===== src/rtl/pwm_bank.sv =====
// Multi-channel PWM bank with shadowed on/off periods, invert and N-pulse one-shot mode.
// Define PWM_IRQ_EN to add the sticky one-shot-done status bits and the irq output.
module pwm_bank #(
    parameter int NUM_CH    = 5,
    parameter int CNT_WIDTH = 16,
    localparam int CH_AW    = (NUM_CH > 1) ? $clog2(NUM_CH) : 1
) (
    input  logic                 clock,
    input  logic                 reset,
    input  logic                 wr_en,
    input  logic [CH_AW-1:0]     wr_ch,
    input  logic [1:0]           wr_sel,
    input  logic [CNT_WIDTH-1:0] wr_data,
    output logic [NUM_CH-1:0]    pwm_out,
    output logic [NUM_CH-1:0]    busy
`ifdef PWM_IRQ_EN
    ,
    output logic                 irq
`endif
);

    typedef enum logic [1:0] {
        ST_IDLE = 2'd0,
        ST_ON   = 2'd1,
        ST_OFF  = 2'd2
    } state_t;

    localparam logic [CNT_WIDTH-1:0] ONE = CNT_WIDTH'(1);

`ifdef PWM_IRQ_EN
    logic [NUM_CH-1:0] status;
`endif

    for (genvar g = 0; g < NUM_CH; g++) begin : g_ch
        state_t               st, st_n;
        logic [CNT_WIDTH-1:0] on_sh, off_sh, pc_sh;
        logic [CNT_WIDTH-1:0] on_a, off_a, cnt, rem;
        logic [CNT_WIDTH-1:0] on_a_n, off_a_n, cnt_n, rem_n;
        logic                 en, en_n, inv, oneshot;
        logic                 pwm_q, busy_q;
        logic                 hit, ctrl_wr, en_w, os_w;
        logic                 boundary, start;
`ifdef PWM_IRQ_EN
        logic                 done;
        logic                 stat;
`endif

        assign hit     = wr_en && (wr_ch == CH_AW'(g));
        assign ctrl_wr = hit && (wr_sel == 2'd2);
        assign en_w    = ctrl_wr ? wr_data[0] : en;
        assign os_w    = ctrl_wr ? wr_data[2] : oneshot;

        always_comb begin
            st_n     = st;
            cnt_n    = cnt;
            rem_n    = rem;
            on_a_n   = on_a;
            off_a_n  = off_a;
            en_n     = en_w;
            boundary = 1'b0;
            start    = 1'b0;
`ifdef PWM_IRQ_EN
            done     = 1'b0;
`endif
            case (st)
                ST_IDLE: begin
                    if (en_w) begin
                        if (os_w && (pc_sh == '0)) begin
                            en_n = 1'b0;
                        end else begin
                            rem_n = pc_sh;
                            start = 1'b1;
                        end
                    end
                end
                ST_ON: begin
                    if (cnt == '0) begin
                        if (off_a != '0) begin
                            st_n  = ST_OFF;
                            cnt_n = off_a - ONE;
                        end else begin
                            boundary = 1'b1;
                        end
                    end else begin
                        cnt_n = cnt - ONE;
                    end
                end
                ST_OFF: begin
                    if (cnt == '0) boundary = 1'b1;
                    else           cnt_n = cnt - ONE;
                end
                default: st_n = ST_IDLE;
            endcase

            // End of a full period: one-shot trains count down, continuous ones just reload.
            if (boundary) begin
                if (os_w) begin
                    if (rem <= ONE) begin
                        st_n = ST_IDLE;
                        en_n = 1'b0;
`ifdef PWM_IRQ_EN
                        done = 1'b1;
`endif
                    end else begin
                        rem_n = rem - ONE;
                        start = 1'b1;
                    end
                end else begin
                    start = 1'b1;
                end
            end

            // A zero-length phase is skipped in the same cycle; both zero parks in IDLE.
            if (start) begin
                on_a_n  = on_sh;
                off_a_n = off_sh;
                if (on_sh != '0) begin
                    st_n  = ST_ON;
                    cnt_n = on_sh - ONE;
                end else if (off_sh != '0) begin
                    st_n  = ST_OFF;
                    cnt_n = off_sh - ONE;
                end else begin
                    st_n = ST_IDLE;
                end
            end

            if (ctrl_wr && !wr_data[0]) st_n = ST_IDLE;
        end

        always_ff @(posedge clock) begin
            if (reset) begin
                st      <= ST_IDLE;
                cnt     <= '0;
                rem     <= '0;
                on_a    <= '0;
                off_a   <= '0;
                on_sh   <= '0;
                off_sh  <= '0;
                pc_sh   <= '0;
                en      <= 1'b0;
                inv     <= 1'b0;
                oneshot <= 1'b0;
                pwm_q   <= 1'b0;
                busy_q  <= 1'b0;
            end else begin
                st      <= st_n;
                cnt     <= cnt_n;
                rem     <= rem_n;
                on_a    <= on_a_n;
                off_a   <= off_a_n;
                en      <= en_n;
                pwm_q   <= (st == ST_ON) ? ~inv : inv;
                busy_q  <= (st != ST_IDLE);
                if (hit) begin
                    case (wr_sel)
                        2'd0: on_sh  <= wr_data;
                        2'd1: off_sh <= wr_data;
                        2'd2: begin
                            inv     <= wr_data[1];
                            oneshot <= wr_data[2];
                        end
                        default: pc_sh <= wr_data;
                    endcase
                end
            end
        end

        assign pwm_out[g] = pwm_q;
        assign busy[g]    = busy_q;

`ifdef PWM_IRQ_EN
        // Completion beats a clear landing on the same edge.
        always_ff @(posedge clock) begin
            if (reset)                         stat <= 1'b0;
            else if (done)                     stat <= 1'b1;
            else if (ctrl_wr && wr_data[3])    stat <= 1'b0;
        end
        assign status[g] = stat;
`endif
    end

`ifdef PWM_IRQ_EN
    always_ff @(posedge clock) begin
        if (reset) irq <= 1'b0;
        else       irq <= |status;
    end
`endif

endmodule

===== config.mk =====
export PLATFORM = ihp-sg13g2
export DESIGN_NAME = pwm_bank
export DESIGN_NICKNAME = d
export VERILOG_FILES = /design/src/rtl/pwm_bank.sv
export SDC_FILE = /design/constraint.sdc
export NUM_CORES = 2
export LEC_CHECK = 0
export BUFFER_PORTS_ARGS = -buffer_cell sg13g2_buf_4
export CAP_MARGIN = 20
export CORE_UTILIZATION = 50
export DETAILED_ROUTE_END_ITERATION = 10
export PLACE_DENSITY_LB_ADDON = 0.08
export SLEW_MARGIN = 5
export SYNTH_ARGS = -nofsm -noshare
export SYNTH_HDL_FRONTEND = slang
export SYNTH_SLANG_ARGS = --single-unit

===== constraint.sdc =====
create_clock -name clock -period 2.8 [get_ports clock]
set_clock_uncertainty 0.2 [all_clocks]
set_input_delay 0.56 -clock clock [delete_from_list [all_inputs] [get_ports clock]]
set_output_delay 0.56 -clock clock [all_outputs]
set_load 0.01 [all_outputs]

===== ihp-sg13g2_excerpts/config.mk =====
# Some lines of ihp-sg13g2/config.mk
# A value set with ?= is a default, which the design's own settings replace.
export DONT_USE_CELLS += \
sg13g2_lgcp_1 \
sg13g2_sighold \
sg13g2_slgcp_1 \
sg13g2_dfrbp_2
export IO_PLACER_V ?= Metal2
export IO_PLACER_H ?= Metal3
export CORE_MARGIN ?= 17.5
export PLACE_DENSITY ?= 0.65
export MIN_ROUTING_LAYER    ?= Metal2
export MAX_ROUTING_LAYER    ?= Metal5

===== ihp-sg13g2_excerpts/tech.lef =====
# Some lines of ihp-sg13g2/lef/sg13g2_tech.lef
LAYER Metal1
  TYPE ROUTING ;
  DIRECTION HORIZONTAL ;
  PITCH 0.42 ;
  WIDTH 0.16 ;
END Metal1
LAYER Metal2
  TYPE ROUTING ;
  DIRECTION VERTICAL ;
  PITCH 0.48 ;
  WIDTH 0.20 ;
END Metal2
LAYER Metal3
  TYPE ROUTING ;
  DIRECTION HORIZONTAL ;
  PITCH 0.42 ;
  WIDTH 0.20 ;
END Metal3
LAYER Metal4
  TYPE ROUTING ;
  DIRECTION VERTICAL ;
  PITCH 0.48 ;
  WIDTH 0.20 ;
END Metal4
LAYER Metal5
  TYPE ROUTING ;
  DIRECTION HORIZONTAL ;
  PITCH 0.42 ;
  WIDTH 0.20 ;
END Metal5
# Some lines of ihp-sg13g2/lef/sg13g2_stdcell.lef
SITE CoreSite
  CLASS CORE ;
  SIZE 0.48 BY 3.78 ;
END CoreSite

===== ihp-sg13g2_excerpts/setRC.tcl =====
# Some lines of ihp-sg13g2/setRC.tcl
# kohm/um and pF/um, for estimates until the routed wires are extracted.
set_layer_rc -layer Metal2 -resistance 2.53519E-03 -capacitance 1.69121E-04
set_layer_rc -layer Metal3 -resistance 1.54329E-03 -capacitance 1.82832E-04
set_layer_rc -layer Metal4 -resistance 6.31424E-04 -capacitance 1.66454E-04
set_layer_rc -layer Metal5 -resistance 6.84051E-04 -capacitance 8.57431E-05
set_wire_rc -signal -resistance 2.07259E-03 -capacitance 1.73072E-04
set_wire_rc -clock -resistance 2.48603E-03 -capacitance 1.44812E-04

===== ihp-sg13g2_excerpts/cells.lib =====
/* Excerpt of the cell library that the flow read, with its values unchanged. It holds, for a
   selection of cell families, the type with the most instances after synthesis. Some cells of the
   worst setup path after layout are included. Some of that path's arcs have their delay table, with
   only the index points near the path's slews and loads. Where several tables fit an arc's edges,
   the slowest sets its delay; tables that set no delay on this path are left out. The other tables
   are samples, cut to their first index points. Everything else is left out. */
/* ihp-sg13g2/lib/sg13g2_stdcell_typ_1p20V_25C.lib */
library (sg13g2_stdcell_typ_1p20V_25C) {
  delay_model : table_lookup;
  capacitive_load_unit (1,pf);
  leakage_power_unit : "1pW";
  time_unit : "1ns";
  voltage_unit : "1V";
  input_threshold_pct_fall : 50;
  input_threshold_pct_rise : 50;
  nom_temperature : 25;
  nom_voltage : 1.2;
  output_threshold_pct_fall : 50;
  output_threshold_pct_rise : 50;
  slew_lower_threshold_pct_fall : 20;
  slew_lower_threshold_pct_rise : 20;
  slew_upper_threshold_pct_fall : 80;
  slew_upper_threshold_pct_rise : 80;
  operating_conditions (sg13g2_stdcell_typ_1p20V_25C) {
    process : 1;
    temperature : 25;
    voltage : 1.2;
  }
  power_lut_template (POWER_7x7ds1) {
    variable_1 : input_transition_time;
    variable_2 : total_output_net_capacitance;
  }
  lu_table_template (TIMING_DELAY_7x7ds1) {
    variable_1 : input_net_transition;
    variable_2 : total_output_net_capacitance;
  }
  power_lut_template (passive_POWER_7x1ds1) {
    variable_1 : input_transition_time;
  }
  cell (sg13g2_a21oi_1) {
    area : 9.072;
    cell_leakage_power : 114.477;
    pin (Y) {
      direction : "output";
      function : "!((A1*A2)+B1)";
    }
    pin (A1) {
      direction : "input";
      capacitance : 0.00301392;
    }
    pin (A2) {
      direction : "input";
      capacitance : 0.00304949;
    }
    pin (B1) {
      direction : "input";
      capacitance : 0.00287829;
    }
  }
  cell (sg13g2_a221oi_1) {
    area : 14.5152;
    pin (Y) {
      direction : "output";
      function : "!((A1*A2)+(B1*B2)+C1)";
      timing () {
        related_pin : "B1";
        timing_sense : negative_unate;
        timing_type : combinational;
        when : "(A1 * !A2 * B2 * !C1)";
        cell_rise (TIMING_DELAY_7x7ds1) {
          index_1 ("0.0186, 0.0966, 0.174");
          index_2 ("0.001, 0.0234, 0.039");
          values ( \
            "0.0954356, 0.296232, 0.433787", \
            "0.122105, 0.32595, 0.464102", \
            "0.141586, 0.351917, 0.490416" \
          );
        }
      }
    }
    pin (A1) {
      direction : "input";
      capacitance : 0.00296655;
    }
    pin (A2) {
      direction : "input";
      capacitance : 0.00300247;
    }
    pin (B1) {
      direction : "input";
      capacitance : 0.00292453;
    }
    pin (B2) {
      direction : "input";
      capacitance : 0.00302059;
    }
    pin (C1) {
      direction : "input";
      capacitance : 0.0028559;
    }
  }
  cell (sg13g2_buf_1) {
    area : 7.2576;
    pin (X) {
      direction : "output";
      function : "A";
      timing () {
        related_pin : "A";
        timing_sense : positive_unate;
        timing_type : combinational;
        cell_rise (TIMING_DELAY_7x7ds1) {
          index_1 ("0.0966, 0.174, 0.3294");
          index_2 ("0.001, 0.0234, 0.039, 0.0648, 0.108");
          values ( \
            "0.0829743, 0.149228, 0.192875, 0.26469, 0.385024", \
            "0.103788, 0.170779, 0.214343, 0.286279, 0.406452", \
            "0.132908, 0.202704, 0.246186, 0.317797, 0.437829" \
          );
        }
      }
    }
    pin (A) {
      direction : "input";
      capacitance : 0.00226339;
    }
  }
  cell (sg13g2_dfrbpq_1) {
    area : 48.9888;
    cell_leakage_power : 510.516;
    pin (Q) {
      direction : "output";
      function : "IQ";
    }
    pin (CLK) {
      direction : "input";
      capacitance : 0.00276968;
      internal_power () {
        rise_power (passive_POWER_7x1ds1) {
          index_1 ("0.0186, 0.0966, 0.174");
          values ( \
            "0.0110468, 0.0106605, 0.0106869" \
          );
        }
      }
    }
    pin (D) {
      direction : "input";
      capacitance : 0.00141962;
    }
    pin (RESET_B) {
      direction : "input";
      capacitance : 0.00508666;
    }
    ff (IQ,IQN) {
      clear : "RESET_B'";
      clocked_on : "CLK";
      next_state : "D";
    }
  }
  cell (sg13g2_mux2_1) {
    area : 18.144;
    pin (X) {
      direction : "output";
      function : "(!S*A0)+(S*A1)";
      timing () {
        related_pin : "S";
        timing_sense : positive_unate;
        timing_type : combinational;
        when : "(!A0 * A1)";
        cell_fall (TIMING_DELAY_7x7ds1) {
          index_1 ("0.174, 0.3294, 0.6408");
          index_2 ("0.001, 0.0234");
          values ( \
            "0.160688, 0.228133", \
            "0.194421, 0.265247", \
            "0.242293, 0.319649" \
          );
        }
      }
    }
    pin (A0) {
      direction : "input";
      capacitance : 0.00278055;
    }
    pin (A1) {
      direction : "input";
      capacitance : 0.00288461;
    }
    pin (S) {
      direction : "input";
      capacitance : 0.00505031;
    }
  }
  cell (sg13g2_nand2_1) {
    area : 7.2576;
    cell_leakage_power : 81.2456;
    pin (Y) {
      direction : "output";
      function : "!(A*B)";
      timing () {
        related_pin : "B";
        timing_sense : negative_unate;
        timing_type : combinational;
        cell_fall (TIMING_DELAY_7x7ds1) {
          index_1 ("0.0966, 0.174");
          index_2 ("0.001, 0.0234");
          values ( \
            "0.0596944, 0.16506", \
            "0.0739712, 0.196359" \
          );
        }
      }
      internal_power () {
        related_pin : "B";
        rise_power (POWER_7x7ds1) {
          index_1 ("0.0186, 0.0966");
          index_2 ("0.001, 0.0234");
          values ( \
            "0.00191815, 0.00206323", \
            "0.00176814, 0.00192937" \
          );
        }
      }
    }
    pin (A) {
      direction : "input";
      capacitance : 0.00288593;
    }
    pin (B) {
      direction : "input";
      capacitance : 0.00297812;
    }
  }
}

Word level (Yosys, flattened, before mapping)
Index checks and enable logic that the tools add are counted.
- bitwise gates (word level): 6
- muxes and demuxes: 195
- equality and inequality tests: 16
- $add $sub $neg: 25
- reduce and logical (&&, ||, !) cells: 89
- $lt $le $gt $ge: 5
- operators with widths (operator ; count):
    $mux W16 ; 60
    $sub A16 B1 Y16 const B ; 25
    $reduce_bool A16 Y1 ; 15
    $logic_not A16 Y1 ; 10
    $pmux W16 S2 ; 5
    $le A16 B1 Y1 const B ; 5
    $mux W1 ; 80
    $mux W2 ; 40
    $reduce_and A2 Y1 ; 20
    $logic_and A1 B1 Y1 ; 20
    $pmux W2 S2 ; 5
    $reduce_or A2 Y1 ; 10
    $eq A2 B1 Y1 const B ; 6
    $eq A2 B2 Y1 const B ; 6
    $logic_not A2 Y1 ; 6
    $pmux W1 S2 ; 5
    $reduce_bool A2 Y1 ; 5
    $eq A3 B2 Y1 const B ; 2
    $not A1 Y1 ; 6
    $eq A3 B1 Y1 const B ; 1
    $eq A3 B3 Y1 const B ; 1
    $logic_not A3 Y1 ; 1
    $reduce_or A3 Y1 ; 1
    $logic_not A1 Y1 ; 1
- word-level logic and storage cells: 396
- register bits: 515
- bits of input ports: 24

Longest topological paths before layout
- word-level depth: 12
- mapped depth: 15
- mapped depth without buffers: 7

Least setup slack after synthesis
No wires, ideal clock.
- kind: input-to-reg
- from: input port wr_en
- to: register g_ch[3].cnt[11]
- path buffers: 8
- slack: 0.388 ns
- stages on the path: 15
- data arrival time: 2.090 ns
- required time: 2.478 ns
- path through: buf_4 -> nor2b_1 -> buf_4 -> and4_1 -> buf_4 -> mux2_1 -> buf_4 -> a221oi_1 -> buf_4 -> or2_1 -> buf_8 -> a21o_1 -> buf_4 -> buf_8 -> o21ai_1
- word-level cells in the longest chain between the ends: 11
- elaborated cells on any way between the ends: 12
- classes of those cells: mux (9); reduce/logical (3)
- ends and longest elaborated chain (element ; RTL line ; source):
    start: declaration ; 10 ; input logic wr_en,
    $logic_and A1 B1 Y1 * ; 48 ; assign hit = wr_en && (wr_ch == CH_AW'(g));
    $logic_and A1 B1 Y1 * ; 49 ; assign ctrl_wr = hit && (wr_sel == 2'd2);
    $mux W1 ; 51 ; assign os_w = ctrl_wr ? wr_data[2] : oneshot;
    $logic_and A1 B1 Y1 ; 68 ; if (os_w && (pc_sh == '0)) begin
    $mux W1 ; 68 ;
    $mux W1 ; 67 ; if (en_w) begin
    $mux W1 ; 65 ; case (st)
    $mux W1 ; 98 ; if (rem <= ONE) begin
    $mux W1 ; 97 ; if (os_w) begin
    $mux W1 * ; 96 ; if (boundary) begin
    $mux W16 * ; 114 ; if (start) begin
    end signal: assignment ; 148 ; cnt <= cnt_n;
    end: declaration ; 37 ; logic [CNT_WIDTH-1:0] on_a, off_a, cnt, rem;
Every way passes the cells marked *; elsewhere a longest branch is shown, timed or not.
A chain may end at the register's enable or synchronous reset.

Worst setup path in the final report
- from: input port wr_sel[1]
- to: register g_ch[4].off_a[7]
- word-level cells in the longest chain between the ends: 10
- elaborated cells on any way between the ends: 11
- classes of those cells: eq/ne (1); mux (8); reduce/logical (2)
- ends and longest elaborated chain (element ; RTL line ; source):
    start: declaration ; 12 ; input logic [1:0] wr_sel,
    $eq A2 B2 Y1 * ; 49 ;
    $logic_and A1 B1 Y1 * ; 49 ;
    $mux W1 ; 51 ;
    $logic_and A1 B1 Y1 ; 68 ;
    $mux W1 ; 68 ;
    $mux W1 ; 67 ;
    $mux W1 ; 65 ;
    $mux W1 ; 98 ;
    $mux W1 ; 97 ;
    $mux W1 * ; 96 ;
    end signal: assignment ; 151 ; off_a <= off_a_n;
    end: declaration ; 37 ;
Marks and branches as above.

Use of the excerpt's cells after synthesis
- cells by type (cell ; count ; area (um^2)):
    nand2_1 ; 770 ; 5588.4
    dfrbpq_1 ; 515 ; 25229.2
    a21oi_1 ; 451 ; 4091.5
    buf_1 ; 428 ; 3106.3
    a221oi_1 ; 59 ; 856.4
    mux2_1 ; 29 ; 526.2
    other types (31) ; 1758 ; 18474.6
    all cells ; 4010 ; 57872.4

Cell delays on the worst setup path of the routed design
Extracted parasitics: loads include the wires, and delays are computed at the effective capacitance, not at the whole load.
- kind: input-to-reg
- arrival at the input port: 0.5600 ns
- arcs (cell ; timing arc ; transitions ; wire delay to the input (ns) ; input transition (ns) ; fanout ; load (pF) ; cell delay (ns)):
    buf_4 ; A to X ; rise to rise ; 0.0005 ; 0.0010 ; 7 ; 0.0296 ; 0.0844
    nor2b_2 ; B_N to Y ; rise to rise ; 0.0005 ; 0.0441 ; 8 ; 0.0516 ; 0.2392
    buf_1 ; A to X ; rise to rise ; 0.0006 ; 0.2236 ; 2 ; 0.0078 ; 0.1338
    nand4_1 ; C to Y ; rise to fall ; 0.0000 ; 0.0469 ; 2 ; 0.0354 ; 0.3615
    mux2_1 ; S to X ; fall to fall ; 0.0018 ; 0.4154 ; 3 ; 0.0121 ; 0.2437
    a221oi_1 ; B1 to Y ; fall to rise ; 0.0001 ; 0.0610 ; 5 ; 0.0188 ; 0.2708
    or2_1 ; A to X ; rise to rise ; 0.0002 ; 0.2905 ; 8 ; 0.0367 ; 0.2490
    buf_1 ; A to X ; rise to rise ; 0.0006 ; 0.1552 ; 8 ; 0.0392 ; 0.2092
    nand2_1 ; B to Y ; rise to fall ; 0.0010 ; 0.1654 ; 1 ; 0.0053 ; 0.0954
    a21oi_1 ; A2 to Y ; fall to rise ; 0.0001 ; 0.0571 ; 1 ; 0.0028 ; 0.0795
- data arrival time: 2.5321 ns
- required time: 2.8058 ns
- slack: 0.2737 ns

==> flow_summary.yaml <==
status:
  outcome: "finished with violations"
  violations: "fanout limit"
power:
  p_per_area_mw_per_mm2: 286
  switchingPower_mw: 2.94
  p_leak_nw: 3450
  switching_share_pct: 16.1
  intPower_mw: 15.3
  pwr-share-clk_pct: 41.1
  p_comb_share_pct: 3.8
  ir_worst_vdd_v: 0.0133
  seqPwrFrac_pct: 55.1
timing:
  max_slew.worst_pin.slew_ns: 0.590
  rsz0062_at_grt: "no"
  finalMaxSlewViolations: 0
  finalSetupViolCount: 0
  finalHoldViolations: 0
  clock.fmax_mhz: 396
  relSlewSlack_pct: 76.5
  fin_crit_sh_pct: 90.2
  drv_fanout: 1
  period_minus_slack_ns: 2.53
  fin_ws_ns: 0.274
routing:
  wl_microns: 119000
  drt-metal2-wl_microns: 63500
  wl_metal4_microns: 3090
  vias_per_cell: 6.18
  drtPass1Iterations: 4
  routedWlPerCell_microns: 27.2
  drtIter0Drc: 1410
  ant_nets: 0
  top_layer: "Metal4"
  drc: 0
  vias: 27081
  dr_wl_metal3_microns: 52500
global_route:
  antenna_found_initial: 0
  grt_pass1_wl_microns: 183000
  grt.total_usage_pct: 10.9
  grt_pass1_vias: 26721
  grt_max_degree: 17
  overflow: 0
finish:
  seqCellArea_sq_mm: 0.0252
  layout_commonest_cell: "nand2_1"
  fin_nets: 4389
  area_growth_pct: 10.1
  antenna_cells: 0
  multi_input_area_sq_mm: 0.0271
  num-fill-cells: 6415
  final_area_sq_mm: 0.0637
  most-common-layout-cells: "nand2_1, dfrbpq_1, tiehi, a21oi_1, buf_1"
  drive_above_1_share_pct: 4.91
floorplanning:
  die_area_sq_mm: 0.141
  std_cell_rows: 89
  die_y_microns: 375
  start_util_pct: 50.6
  io_pins: 34
  coreArea_sq_mm: 0.114
  die_x_microns: 375
  n_tap_cell: 0
cts:
  cts_buffer_depth: 3
  clk_latency_ns: 0.34
  cts_tree: "built"
  post-cts-setup-buffers: 0
  clkTransAtPathRegs_ns: 0.02
  ctsResizeCount: 0
  cts_hold_buffers: 0
  htreeDepth: 4
  cts_sinks: 515
  cts_made_buffers: 82
  clockRootBuffer: "buf_16"
critical_path:
  cp.required_ns: 2.81
  cp-start-kind: "primary input"
  endpoint_kind: "flop"
  worst_path_largest_cell_delay_ns: 0.36
  crit_path_cell_trace: "buf_4 > nor2b_2 > buf_1 > nand4_1 > mux2_1 > a221oi_1 > or2_1 > buf_1 > nand2_1 > a21oi_1"
  cpMaxStageDelayCell: "nand4_1"
  timing.critical_path.mode_cell: "buf_1"
  crit_fanout: 8
  cp_data_arrival_time_ns: 2.53
  crit_type: "primary input to flop"
placed_design:
  hpwl_microns: 91800
  finalWeightedCongestion: 0.463
  placed_area_sq_mm: 0.0593
  port_buffers: 33
  dp_slack_ns: -0.0242
synthesis:
  ys_ff_latch: 515
  synth.distinct_cells: 37
  yosysSeqAreaShare_pct: 43.6
  synth.avg_cell_area_sq_um: 14.4
  synth_area_sq_mm: 0.0579
  yosysWarningCount: 1
  synth_cells: 4010
hold_path:
  hp-class: "flop to flop"
job:
  drv_cap: 0
[Yosys cell counts, drive strengths merged]
cell type	number	area (sq um)
nor2b	74	675
a22oi	87	944
buf	589	5180
a21o	30	383
xnor2	104	1510
or2	62	562
and4	16	232
tiehi	1	7.26
mux2	29	526
dfrbpq	515	25200
a221oi	59	856
nor4	106	1450
and2	60	544
and3	24	305
nand2	784	5740
or4	31	450
inv	62	337
xor2	74	1070
nor2	165	1200
or3	30	381
nor3	126	1190
a21oi	453	4120
o21ai	240	2180
nand2b	106	962
nand3b	14	178
nand3	94	853
nand4	75	816
[worst max-delay path: cells and delay by family]
| family | cells | cell delay [ns] |
|---|---|---|
| and+or+nand+nor | 4 | 0.95 |
| buffers and inverters | 3 | 0.42 |
| AOI/OAI and AO/OA | 2 | 0.35 |
| muxes | 1 | 0.24 |
[logic make-up (layout without fill, tap and decap cells)]
family | Yosys count | count (layout) | share of synthesized area, %
AND/OR/NAND/NOR | 1767 | 1767 | 26.8
multiplexers | 29 | 29 | 0.909
buffers and inverters | 651 | 506 | 9.53
XOR/XNOR | 178 | 178 | 4.46
flip-flops | 515 | 515 | 43.6
AO/OA/AOI/OAI | 869 | 869 | 14.7
other | 1 | 515 | 0.0125
[stage by stage]
step / utilization (%) / power [mW] / hold slack, ns / std cells / TNS (ns)
2_1_floorplan: - / 10.6 / 0.0666 / 4524 / 0
3_3_place_gp: 51.9 / 10.8 / 0.0865 / 4281 / 0
6_report: 55.7 / 18.2 / 0.0926 / 4379 / 0
5_1_grt: 55.7 / 18.7 / 0.106 / 4379 / 0
4_1_cts: 55.7 / 18.3 / 0.0943 / 4379 / 0
3_5_place_dp: 51.9 / 10.8 / 0.0860 / 4281 / -0.212
[path summary, 6_finish.rpt]
check / start / end / slack, ns / cells past startpoint
max: wr_sel[1] / g_ch[4].off_a[7]$_SDFFE_PP0P_ / 0.27 / 10
min: g_ch[1].rem[8]$_SDFF_PP0_ / g_ch[1].rem[8]$_SDFF_PP0_ / 0.09 / 2
max reg2reg: g_ch[0].cnt[4]$_SDFF_PP0_ / g_ch[0].cnt[6]$_SDFF_PP0_ / 0.31 / 9
min reg2reg: g_ch[1].rem[8]$_SDFF_PP0_ / g_ch[1].rem[8]$_SDFF_PP0_ / 0.09 / 2
[flip-flops by register name (all words and copies together) (netlist names), 10 cells and up]
signal       flops
g_ch.st         10
g_ch.off_sh     80
g_ch.off_a      80
g_ch.on_sh      80
g_ch.rem        80
g_ch.cnt        80
g_ch.pc_sh      80
[area by class of cell]
cell class | instances | share of cell area (%)
Timing Repair Buffer | 346 | 4.47
Sequential cell | 515 | 39.6
Inverter | 62 | 0.530
Tie cell | 515 | 5.87
Multi-Input combinational cell | 2843 | 42.6
Clock buffer | 98 | 6.98
[routing by layer]
metal	up-vias	global-route usage, %
Metal4	0	0.0535
Metal3	473	17.2
Metal5	-	0
Metal2	12537	27.1
Metal1	14071	-
[power groups by stage]
stage	combinational (mW)	sequential, mW	clock (mW)
2_1_floorplan	0.508	10.1	0
3_3_place_gp	0.674	10.1	0
3_5_place_dp	0.673	10.1	0
4_1_cts	0.676	10.0	7.57
5_1_grt	0.771	10.0	7.85
6_report	0.688	10.0	7.50
No activity file was read; power rests on OpenSTA's default activity.
